==> src/rtl/key_arbiter.sv <==
// key_arbiter: queues button press events per key and offers them round-robin over a valid/ready handshake.
// Optional per-key debounce filter enabled by defining KEY_ARBITER_DEBOUNCE_EN.
module key_arbiter #(
  parameter int N_KEYS     = 4,
  parameter int DEB_CYCLES = 16,
  parameter int KW         = (N_KEYS > 2) ? $clog2(N_KEYS) : 1
) (
  input  logic              clk,
  input  logic              reset,
  input  logic [N_KEYS-1:0] btn,
  input  logic              key_ready,
  output logic              key_valid,
  output logic [KW-1:0]     key_id,
  output logic [N_KEYS-1:0] pending,
  output logic              overrun
);
  typedef enum logic {IDLE, OFFER} state_t;
  state_t            state_q, state_d;
  logic [N_KEYS-1:0] filt, prev_q, press, pend_q, pend_d, clr;
  logic [KW-1:0]     id_q, id_d, ptr_q, ptr_d, win;
  logic              found, grant, ovr_q, ovr_d;

  if (N_KEYS < 2 || N_KEYS > 8 || DEB_CYCLES < 1 || DEB_CYCLES > 65535) begin : g_bad_param
    $error("key_arbiter: parameter out of range");
  end

`ifdef KEY_ARBITER_DEBOUNCE_EN
  logic [N_KEYS-1:0] filt_q;
  logic [15:0]       cnt_q [N_KEYS];
  // A level is accepted only after DEB_CYCLES consecutive disagreeing samples.
  always_ff @(posedge clk) begin
    if (reset) begin
      filt_q <= '0;
      for (int i = 0; i < N_KEYS; i++) cnt_q[i] <= '0;
    end else begin
      for (int i = 0; i < N_KEYS; i++) begin
        if (btn[i] == filt_q[i]) cnt_q[i] <= '0;
        else if (cnt_q[i] == 16'(DEB_CYCLES - 1)) begin
          filt_q[i] <= btn[i];
          cnt_q[i]  <= '0;
        end else cnt_q[i] <= cnt_q[i] + 16'd1;
      end
    end
  end
  assign filt = filt_q;
`else
  assign filt = btn;
`endif

  assign press = filt & ~prev_q;

  // Round-robin search starting at ptr_q, wrapping past the top index.
  always_comb begin
    int j;
    j     = 0;
    found = 1'b0;
    win   = '0;
    for (int k = 0; k < N_KEYS; k++) begin
      j = int'(ptr_q) + k;
      if (j >= N_KEYS) j = j - N_KEYS;
      if (!found && pend_q[KW'(j)]) begin
        found = 1'b1;
        win   = KW'(j);
      end
    end
  end

  assign grant  = (state_q == IDLE) && found;
  assign clr    = grant ? N_KEYS'(1) << win : '0;
  assign pend_d = (pend_q & ~clr) | press;
  assign ovr_d  = ovr_q | |(press & pend_q & ~clr);

  always_comb begin
    state_d = state_q;
    id_d    = id_q;
    ptr_d   = ptr_q;
    if (grant) begin
      state_d = OFFER;
      id_d    = win;
    end else if (state_q == OFFER && key_ready) begin
      state_d = IDLE;
      ptr_d   = (id_q == KW'(N_KEYS - 1)) ? '0 : id_q + 1'b1;
    end
  end

  always_ff @(posedge clk) begin
    if (reset) begin
      state_q <= IDLE;
      id_q    <= '0;
      ptr_q   <= '0;
      pend_q  <= '0;
      prev_q  <= '0;
      ovr_q   <= 1'b0;
    end else begin
      state_q <= state_d;
      id_q    <= id_d;
      ptr_q   <= ptr_d;
      pend_q  <= pend_d;
      prev_q  <= filt;
      ovr_q   <= ovr_d;
    end
  end

  assign key_valid = (state_q == OFFER);
  assign key_id    = id_q;
  assign pending   = pend_q;
  assign overrun   = ovr_q;
endmodule

==> config.mk <==
export PLATFORM = asap7
export DESIGN_NAME = key_arbiter
export DESIGN_NICKNAME = d
export VERILOG_FILES = /design/src/rtl/key_arbiter.sv
export SDC_FILE = /design/constraint.sdc
export NUM_CORES = 1
export LEC_CHECK = 0
export ABC_AREA = 1
export BUFFER_PORTS_ARGS = -buffer_cell BUFx2_ASAP7_75t_R
export CAP_MARGIN = 25
export CORE_ASPECT_RATIO = 1.5
export CORE_MARGIN = 1
export CORE_UTILIZATION = 52
export CORNER = BC
export CTS_CLUSTER_SIZE = 30
export DETAILED_ROUTE_END_ITERATION = 12
export PLACE_DENSITY = 0.77
export SKIP_LAST_GASP = 1
export SLEW_MARGIN = 0
export SYNTH_ARGS = -nofsm -noshare
export SYNTH_HDL_FRONTEND = slang
export SYNTH_SLANG_ARGS = --single-unit
==> constraint.sdc <==
# times in ps, capacitances in fF
create_clock -name clk -period 225 [get_ports clk]
set_clock_uncertainty 20 [all_clocks]
set_input_delay 33.75 -clock clk [delete_from_list [all_inputs] [get_ports clk]]
set_output_delay 33.75 -clock clk [all_outputs]
set_load 3 [all_outputs]
==> results.toml, run 1 <==
[power]
total_leakage_power_nw = 15.4
cell_internal_pwr_w = 0.000262
switching_power_of_the_nets_w = 0.000198
power.share.switching = 0.431
seq_power_share = 0.267
power.density_cell_area_nw_per_um2 = 20400
peakVddDrop_mv = 6.61
report.power.total_w = 0.000460
share_comb_of_total_power = 0.601
power.share.clock = 0.132

[clocking]
cts_inserted_buffers = 3
clkLatencyLatePin_ps = 32
clock_input_transition_at_the_sequential_cells_of_the_worst_setup_and_hold_paths_ps = 20
cts_tree = "built"
htree_num_levels = 1
cts.sinks = 14
number_of_buffers_between_clock_root_and_the_deepest_sink = 2
ctsRootBufferMaster = "BUFx2_ASAP7_75t_R"

[status]
failed_checks = "negative setup slack"
outcome = "finished with violations"

[layout]
antennaDiodeCount = 0
layout.filler_cells = 167
area_delta_synth_final_pct = 36.3
share_of_cells_above_drive_strength_1 = 0.552
fin_nets = 189
multi_input_comb_area_um2 = 11.0
sequential_cell_area_um2 = 4.11

[critical_path]
crit_path_launch_type = "register"
endpoint_kind = "register"
critPathKind = "reg -> reg"
required_ps = 229
timing.critical_path.arrival_ps = 244
critPathMaxFanout = 8

[die]
core.rowCount = 25
initial_core_util = 0.540
die_x_um = 6.60
area_of_the_die_um2 = 58.8
floorplan.die.height_um = 8.90
floorplan.core_area_um2 = 30.6
floorplan.io_pins = 15

[placed_design]
preCtsSetupSlack_ps = -20.3
port_buffers = 14
dp_hpwl_um = 256
gp_routability_congestion = 0.535

[global_route]
grt_pass1_vias = 1271
aggregate_global_routing_overflow = 0
grt.total_usage = 0.0741
grt_start_max_net_pins = 12
wire_length_of_the_first_global_routing_pass_um = 543

[sta]
grt_setup_unrepaired = "yes"
setup_viol = 7
period_share = 1.07
postLayoutSetupSlackWorst_ps = -15.7
hold_viol = 0
period_minus_slack_ps = 241
tightestPinTransition_ps = 53.2
final_max_slew_viol_count = 0
fmax_mhz = 4150
worst_slew_margin_rel = 0.834

[route]
drt-vias-per-instance = 5.26
routed_wl_um = 315
via_count = 1215
first_iter_violations = 11
remaining_drc_errors = 0
antenna_violating_nets_post_route = 0
drt_pre_antenna_iters = 2
routed_wire_length_per_instance_um = 1.36

[synthesis]
synth.area.top_cells = "DFFHQNx1_ASAP7_75t_R 25%, NAND2x1_ASAP7_75t_R 15%, AOI21x1_ASAP7_75t_R 9.9%, NAND2x2_ASAP7_75t_R 7.9%, BUFx12f_ASAP7_75t_R 4.8%"
yosys_warnings = 1
synth.largest_area_cell = "DFFHQNx1_ASAP7_75t_R"
synth_area_um2 = 16.5
number_of_synthesized_register_bits = 14
postSynthNetCount = 137
asyncSetResetFlopFracSynth = 0
yosys_cell_types = 25
postSynth.topFlopCell = "DFFHQNx1_ASAP7_75t_R"
netlist.area_leader.share = 0.247
synthesis.instances = 130
synthesis.area_per_instance_um2 = 0.127
synth_seq_area_share = 0.247

[min_path]
hold_class = "in -> reg"

[run]
max_cap_violations = 0
-- synth_stat cells, types with 4 or more instances --
cell	n
AOI21x1_ASAP7_75t_R	14
INVx2_ASAP7_75t_R	4
OA21x2_ASAP7_75t_R	5
NAND2x2_ASAP7_75t_R	9
NAND2x1_ASAP7_75t_R	28
DFFHQNx1_ASAP7_75t_R	14
OAI21x1_ASAP7_75t_R	6
NOR2x1_ASAP7_75t_R	7
NOR3x1_ASAP7_75t_R	4
INVx1_ASAP7_75t_R	10
AND2x2_ASAP7_75t_R	8
-- critical path, stage by stage (launching register included) --
cell and delay (ps):
DFFHQNx1_ASAP7_75t_R 43, BUFx6f_ASAP7_75t_R 22, BUFx3_ASAP7_75t_R 15, NAND2x1_ASAP7_75t_R 14, NAND2x1_ASAP7_75t_R 12, NAND2x2_ASAP7_75t_R 13
NAND3x2_ASAP7_75t_R 13, NAND2x2_ASAP7_75t_R 14, OAI21x1_ASAP7_75t_R 16, BUFx3_ASAP7_75t_R 19, AOI21x1_ASAP7_75t_R 10, AOI21x1_ASAP7_75t_R 9
AOI21x1_ASAP7_75t_R 9
-- power by group through the flow --
stage	clock, W	combinational, W	sequential (W)
finish	0.0000608	0.000276	0.000123
global route	0.0000642	0.000288	0.000123
CTS	0.0000608	0.000272	0.000123
detailed placement	0	0.000250	0.000126
global placement	0	0.000248	0.000125
floorplan	0	0.000191	0.000124
-- registers in the layout (all words and copies together) (netlist names) --
register,flops
pending,4
prev_q,4
key_id,2
ptr_q,2
key_valid,1
overrun,1
-- layout make-up --
type / instances / share of cell area
clock buffer: 4 / 0.0149
timing repair buffer: 52 / 0.208
inverter: 16 / 0.0402
multi-input combinational: 95 / 0.490
sequential: 14 / 0.183
tap: 50 / 0.0648
-- cells by family after synthesis --
family | Yosys count | synth area share
flip-flops | 14 | 0.247
buffers and inverters | 21 | 0.112
XOR/XNOR | 3 | 0.0300
AO/OA/AOI/OAI | 32 | 0.229
AND/OR/NAND/NOR | 60 | 0.382
-- cells in the final DEF, fill, tap and decap left out --
cell type,synthesis,final
AND2x2_ASAP7_75t_R,8,8
AO21x1_ASAP7_75t_R,1,1
AOI211x1_ASAP7_75t_R,2,2
AOI21x1_ASAP7_75t_R,14,14
AOI22x1_ASAP7_75t_R,1,1
BUFx12f_ASAP7_75t_R,3,1
BUFx2_ASAP7_75t_R,1,22
BUFx3_ASAP7_75t_R,0,28
BUFx4f_ASAP7_75t_R,0,1
BUFx6f_ASAP7_75t_R,1,4
DFFHQNx1_ASAP7_75t_R,14,12
DFFHQNx2_ASAP7_75t_R,0,2
INVx1_ASAP7_75t_R,10,9
INVx2_ASAP7_75t_R,4,3
INVx3_ASAP7_75t_R,1,3
INVx6_ASAP7_75t_R,0,1
NAND2x1_ASAP7_75t_R,28,25
NAND2x2_ASAP7_75t_R,9,12
NAND3x2_ASAP7_75t_R,0,1
NOR2x1_ASAP7_75t_R,7,7
NOR2x2_ASAP7_75t_R,3,3
NOR3x1_ASAP7_75t_R,4,3
NOR3x2_ASAP7_75t_R,0,1
OA211x2_ASAP7_75t_R,3,3
OA21x2_ASAP7_75t_R,5,5
OAI21x1_ASAP7_75t_R,6,6
XNOR2x2_ASAP7_75t_R,1,1
XOR2x1_ASAP7_75t_R,1,1
XOR2x2_ASAP7_75t_R,1,1
-- routing by layer --
metal | global-route usage | routed length, um | up-vias
M6 | 0 | 0 | 0
M2 | 0.124 | 101 | 656
M4 | 0.0125 | 12 | 15
M7 | 0 | 0 | -
M1 | - | - | 511
M5 | 0.0331 | 16 | 0
M3 | 0.181 | 185 | 33
-- worst paths after layout --
path                             endpoint  slack [ps]       from  cells past startpoint
worst max register to register    overrun         -16   ptr_q[0]                     12
worst min register to register  key_id[1]          27  key_id[1]                      1
worst min-delay path              overrun           2      reset                      3
worst max-delay path              overrun         -16   ptr_q[0]                     12
-- through the flow --
stage	instances	hold WS (ps)	instance area (um^2)	utilization	TNS (ps)
floorplan	130	8.48	16.5	-	-9.40
global placement	216	24.4	20.7	0.676	-45.4
detailed placement	216	25.9	20.7	0.676	-67.2
CTS	228	1.16	22.2	0.725	-44.7
global route	231	0.985	22.5	0.735	-109
finish	231	1.63	22.5	0.735	-54.7
-- repair_timing --
item                                    4_1_cts  5_1_grt
endpoints found under the setup margin        7        7
pin swaps                                    12        8
hold buffers                                  5        0
endpoints found under the hold margin         7        0
gates resized for setup                       7        1
setup buffers                                 3        3
(Power assumes the default switching activity.)
==> run 2: changes to the inputs <==
Settings changed: ABC_AREA 1 to 0, CORE_ASPECT_RATIO 1.5 to unset, CORE_UTILIZATION 52 to 48, PLACE_DENSITY 0.77 to 0.74, SKIP_LAST_GASP 1 to unset.
==> run 2 against run 1 <==
  * The run now ends clean
  * Global-route usage down 1.8 points
  * Power fell by 47%
  * Routed wire length down 47%
  * Count of clock-buffer cells in the layout did not move
  * Register-to-register slack better by 41 ps
  * Clock power hardly changed
  * Area after synthesis down 38%
  * Largest cell class unchanged
  * Largest power group is now registers
==> results.toml, run 2 <==
[status]
outcome = "complete, no violations"

[die]
die_x_um = 6.63
floorplan.core_area_um2 = 19.8
floorplan.io_pins = 15
core.rowCount = 16
floorplan.die.height_um = 6.63
initial_core_util = 0.520
area_of_the_die_um2 = 44.0

[critical_path]
timing.rr.end = "overrun"
critPathKind = "reg -> reg"
required_ps = 227
critical_path.max_stage_delay_ps = 55
endpoint_kind = "register"
crit_path_launch_type = "register"
r2r_cells = 6
critical_path.startpoint = "pending[0]"
r2r_slack_ps = 25
critPathMaxFanout = 5
critPathSlowestCell = "DFFHQNx1_ASAP7_75t_R"
regToRegStartpoint = "pending[0]"
path_cells = "INVx4 -> AO221x1 -> AO22x2 -> AO31x2 -> OA33x2 -> OAI21x1"
timing.critical_path.arrival_ps = 202

[clocking]
cts.repair_timing.setup_buffer_count = 0
cts_inserted_buffers = 3
cts_tree = "built"
clkLatencyLatePin_ps = 31
htree_num_levels = 1
clock_input_transition_at_the_sequential_cells_of_the_worst_setup_and_hold_paths_ps = 19
cts.sinks = 14
number_of_buffers_between_clock_root_and_the_deepest_sink = 2
ctsRootBufferMaster = "BUFx2_ASAP7_75t_R"

[global_route]
global_route.usage.m4 = 0.0235
grt.total_usage = 0.0563
aggregate_global_routing_overflow = 0
m3_usage = 0.102
wire_length_of_the_first_global_routing_pass_um = 309
grt_pass1_vias = 713
most_utilized_layer_in_the_global_route_result = "M2"
grt_use_m2 = 0.126
grt_start_max_net_pins = 10

[layout]
multi_input_comb_area_um2 = 5.13
layout_commonest_cell = "BUFx2_ASAP7_75t_R"
layout.filler_cells = 124
sequential_cell_area_um2 = 4.08
fin_nets = 105
final_cell_mix = "22 x BUFx2_ASAP7_75t_R, 14 x DFFHQNx1_ASAP7_75t_R, 8 x INVx1_ASAP7_75t_R, 7 x NAND2x1_ASAP7_75t_R"
area_delta_synth_final_pct = 22.1
antennaDiodeCount = 0
share_of_cells_above_drive_strength_1 = 0.464

[sta]
tightestPinTransition_ps = 57.0
period_minus_slack_ps = 200
tns_ps = 0
hold_viol = 0
period_share = 0.889
final_max_slew_viol_count = 0
setup_viol = 0
grt_setup_unrepaired = "no"
worst_slew_margin_rel = 0.822
postLayoutSetupSlackWorst_ps = 25.1
worst_hold_slack_ps = 6.33
fmax_mhz = 5000

[route]
remaining_drc_errors = 0
antenna_violating_nets_post_route = 0
routed_wire_length_per_instance_um = 1.30
via_count = 763
first_iter_violations = 39
drt-vias-per-instance = 5.91
drt_pre_antenna_iters = 2
routed_wl_um = 168

[synthesis]
number_of_synthesized_register_bits = 14
synthesis.area_per_instance_um2 = 0.136
synth_area_um2 = 10.3
synth_commonest_cells = "14 x DFFHQNx1_ASAP7_75t_R, 8 x INVx1_ASAP7_75t_R, 7 x NAND2x1_ASAP7_75t_R, 5 x AND2x2_ASAP7_75t_R, 5 x NOR2x1_ASAP7_75t_R"
synthesis.instances = 76
synth_seq_area_share = 0.396
postSynth.topFlopCell = "DFFHQNx1_ASAP7_75t_R"
yosys_warnings = 1
synth_most_common_cell = "DFFHQNx1_ASAP7_75t_R"
synth.largest_area_cell = "DFFHQNx1_ASAP7_75t_R"
synth.area.top_cells = "DFFHQNx1_ASAP7_75t_R 40%, NAND2x1_ASAP7_75t_R 5.9%, OA211x2_ASAP7_75t_R 4.5%, AND2x2_ASAP7_75t_R 4.2%, NOR2x1_ASAP7_75t_R 4.2%"
asyncSetResetFlopFracSynth = 0
netlist.area_leader.share = 0.396
postSynthNetCount = 83
yosys_cell_types = 28

[power]
share_comb_of_total_power = 0.289
power.share.switching = 0.320
total_leakage_power_nw = 6.90
switching_power_of_the_nets_w = 0.0000787
peakVddDrop_mv = 5.33
power.density_cell_area_nw_per_um2 = 19600
cell_internal_pwr_w = 0.000167
seq_power_share = 0.463
report.power.total_w = 0.000246
power.share.clock = 0.248

[min_path]
depth_of_the_worst_hold_timing_path = 3
whs_endpoint = "prev_q[0]"
hold_start = "btn[0]"
hold_class = "in -> reg"

[run]
max_cap_violations = 0

[placed_design]
gp_routability_congestion = 0.465
preCtsSetupSlack_ps = 26.6
port_buffers = 14
dp_hpwl_um = 131
==> run 2: changes by cell type after synthesis, moves of 3 or more <==
| cell | before | now |
|---|---|---|
| OA21x2_ASAP7_75t_R | 5 | 2 |
| NAND2x1_ASAP7_75t_R | 28 | 7 |
| NOR2x2_ASAP7_75t_R | 3 | 0 |
| BUFx12f_ASAP7_75t_R | 3 | 0 |
| AOI21x1_ASAP7_75t_R | 14 | 3 |
| AND2x2_ASAP7_75t_R | 8 | 5 |
| NAND2x2_ASAP7_75t_R | 9 | 0 |
| AO21x1_ASAP7_75t_R | 1 | 4 |
| OAI21x1_ASAP7_75t_R | 6 | 2 |
| NOR3x1_ASAP7_75t_R | 4 | 0 |
==> run 2: how the worst max path moves through the flow <==
stage | end | slack (ps) | depth (start not counted)
6_report | overrun | 25 | 6
5_1_grt | overrun | 22 | 6
4_1_cts | overrun | 26 | 6
3_5_place_dp | overrun | 27 | 5
3_3_place_gp | overrun | 28 | 5
2_1_floorplan | overrun | 28 | 6
==> run 2: cells by family after synthesis <==
family / count (synthesis) / synth area share
AO/OA/AOI/OAI: 23 / 0.283
XOR/XNOR: 1 / 0.0156
buffers and inverters: 15 / 0.106
flip-flops: 14 / 0.396
AND/OR/NAND/NOR: 23 / 0.199
==> run 2: routing by layer <==
| layer | share of wire | wire, um |
|---|---|---|
| M4 | 0.089 | 15 |
| M2 | 0.43 | 72 |
| M5 | 0.048 | 8 |
| M7 | 0 | 0 |
| M6 | 0 | 0 |
| M3 | 0.42 | 71 |
==> run 2: repair_timing <==
item / CTS / global route
resized for setup: 0 / 0
hold buffers: 5 / 0
endpoints found under the hold margin: 9 / 0
endpoints found under the setup margin: 0 / 0
==> run 2: critical path, delay by kind of cell (launching register included) <==
| family | cells | cell delay [ps] |
|---|---|---|
| AO/OA/AOI/OAI | 5 | 103 |
| buffers and inverters | 1 | 10 |
| flip-flops | 1 | 55 |
==> run 2: layout make-up <==
cell class,count,share of cell area
multi-input cells,47,0.408
flip-flops and latches,14,0.324
repair buffers,20,0.117
well taps,32,0.0742
inverters,12,0.0498
clock buffers,4,0.0267
==> run 2: metrics by stage <==
stage               utilization  std cells  area (um^2)
floorplan                     -         76         10.3
global placement          0.599        120         11.9
detailed placement        0.599        120         11.9
CTS                       0.635        129         12.6
global route              0.635        129         12.6
finish                    0.635        129         12.6
==> run 2: power groups by stage <==
stage          sequential (W)  combinational [W]  clock [W]
2_1_floorplan        0.000115          0.0000604          0
3_3_place_gp         0.000117          0.0000690          0
3_5_place_dp         0.000117          0.0000692          0
4_1_cts              0.000114          0.0000714  0.0000617
5_1_grt              0.000114          0.0000747  0.0000646
6_report             0.000114          0.0000712  0.0000609
==> run 3: changes to the inputs <==
Settings changed: GPL_TIMING_DRIVEN set to 0.
==> run 3 against run 2 <==
  * Hold slack got worse by 0.37 ps
  * Combinational power increased by 9.0%
  * Fmax increased by 0.72%
  * Count of clock-buffer cells in the layout unchanged
  * First-iteration DRC count decreased by 64%
  * Final cell count increased by 3.1%
  * Sequential share of layout area decreased by 1.3 points
  * Sequential power about the same
  * Power increased by 1.6%
  * Core utilization increased by 2.6 points
  * Largest cell class unchanged
  * Cell area increased by 4.2%
  * Flip-flop and latch count unchanged
==> results.toml, run 3 (same netlist as run 2, synthesis figures left out) <==
[placed_design]
port_buffers = 13
dp_hpwl_um = 129
gp_routability_congestion = 0.460

[critical_path]
regToRegStartpoint = "pending[0]"
critical_path.max_stage_delay_ps = 55
crit_path_launch_type = "register"
critical_path.startpoint = "pending[0]"
path_buf_inv = 1
timing.critical_path.arrival_ps = 203
required_ps = 230
path_cells = "INVx4 -> AO221x1 -> AO22x2 -> AO31x2 -> OA33x2 -> OAI21x1"
critical_path.top_delay_family = "compound AO/OA/AOI/OAI gates"
endpoint_kind = "register"
critPathMaxFanout = 5
critPathSlowestCell = "DFFHQNx1_ASAP7_75t_R"
critPathKind = "reg -> reg"

[die]
floorplan.die.height_um = 6.63
core.rowCount = 16
floorplan.core_area_um2 = 19.8
area_of_the_die_um2 = 44.0
initial_core_util = 0.520
floorplan.io_pins = 15
die_x_um = 6.63

[sta]
tns_ps = 0
worst_hold_slack_ps = 5.96
setup_viol = 0
hold_viol = 0
grt_setup_unrepaired = "no"
tightestPinTransition_ps = 49.6
final_max_slew_viol_count = 0
period_minus_slack_ps = 199
worst_slew_margin_rel = 0.845
period_share = 0.882
fmax_mhz = 5040

[route]
remaining_drc_errors = 0
via_count = 747
drt-vias-per-instance = 5.62
routed_wire_length_per_instance_um = 1.30
routed_wl_um = 173
drt_pre_antenna_iters = 3
first_iter_violations = 14
antenna_violating_nets_post_route = 0

[clocking]
htree_num_levels = 1
cts_inserted_buffers = 3
ctsRootBufferMaster = "BUFx2_ASAP7_75t_R"
clock_input_transition_at_the_sequential_cells_of_the_worst_setup_and_hold_paths_ps = 20
cts.sinks = 14
number_of_buffers_between_clock_root_and_the_deepest_sink = 2
clkLatencyLatePin_ps = 32
cts-resized-gates = 0
cts_tree = "built"

[min_path]
hold_class = "in -> reg"
hold_start = "btn[2]"

[global_route]
grt.total_usage = 0.0534
aggregate_global_routing_overflow = 0
wire_length_of_the_first_global_routing_pass_um = 291
grt_pass1_vias = 749
grt_start_max_net_pins = 10

[layout]
fin_nets = 109
final_cell_mix = "24 x BUFx2_ASAP7_75t_R, 14 x DFFHQNx1_ASAP7_75t_R, 8 x INVx1_ASAP7_75t_R, 7 x NAND2x1_ASAP7_75t_R"
area_delta_synth_final_pct = 27.2
layout.filler_cells = 117
antennaDiodeCount = 0
layout_commonest_cell = "BUFx2_ASAP7_75t_R"
share_of_cells_above_drive_strength_1 = 0.485

[power]
total_leakage_power_nw = 7.44
power.density_cell_area_nw_per_um2 = 19100
peakVddDrop_mv = 5.95

[run]
max_cap_violations = 0

[status]
outcome = "complete, no violations"
## run 3: cell types whose count changed in the layout (fill, tap and decap cells not counted)
cell | previous run | this run
BUFx2_ASAP7_75t_R | 22 | 24
BUFx3_ASAP7_75t_R | 1 | 0
BUFx4f_ASAP7_75t_R | 1 | 2
BUFx10_ASAP7_75t_R | 0 | 1
BUFx6f_ASAP7_75t_R | 0 | 1
## run 3: path summary, 6_finish.rpt
path	endpoint	slack [ps]	cells past startpoint
min reg2reg	pending[2]	23	2
max	overrun	26	6
min	prev_q[2]	6	3
max reg2reg	overrun	26	6
## run 3: timing repair
action,in CTS,in global routing
hold buffers,8,0
endpoints found under the hold margin,9,0
setup buffers,0,0
## run 3: worst min-delay path, cell delays in order
cell,delay (ps)
BUFx2_ASAP7_75t_R,10
BUFx2_ASAP7_75t_R,13
AND2x2_ASAP7_75t_R,14
## run 3: cell type report
cell class	instances	area, um^2	area share
buffer	3	0.467	0.0356
timing repair buffer	21	1.53	0.117
inverter	12	0.627	0.0478
sequential	14	4.08	0.311
tap	32	0.933	0.0712
clock buffer	4	0.335	0.0256
multi-input combinational	47	5.13	0.392
## run 3: routing by layer
metal	track usage	routed length, um	share of wire	up-vias
M6	0	0	0	0
M3	0.0981	79	0.46	28
M2	0.110	70	0.40	398
M1	-	-	-	309
M5	0.0301	9	0.052	0
M4	0.0255	13	0.075	12
M7	0	0	0	-
## run 3: report_power, final
part | internal, W | switching (W) | total, W
logic | 0.0000380 | 0.0000396 | 0.0000776
clock network | 0.0000287 | 0.0000315 | 0.0000602
registers | 0.000104 | 0.00000780 | 0.000112
total | 0.000171 | 0.0000789 | 0.000250
## run 3: per-stage QoR
stage / instance area (um^2) / util / total power, W / std cells / setup slack [ps]
finish: 13.1 / 0.661 / 0.000250 / 133 / 26.5
global route: 13.1 / 0.661 / 0.000257 / 133 / 23.6
CTS: 13.1 / 0.661 / 0.000250 / 133 / 27.6
detailed placement: 12.2 / 0.615 / 0.000189 / 121 / 26.3
global placement: 12.2 / 0.615 / 0.000189 / 121 / 26.9
floorplan: 10.3 / - / 0.000175 / 76 / 28.3
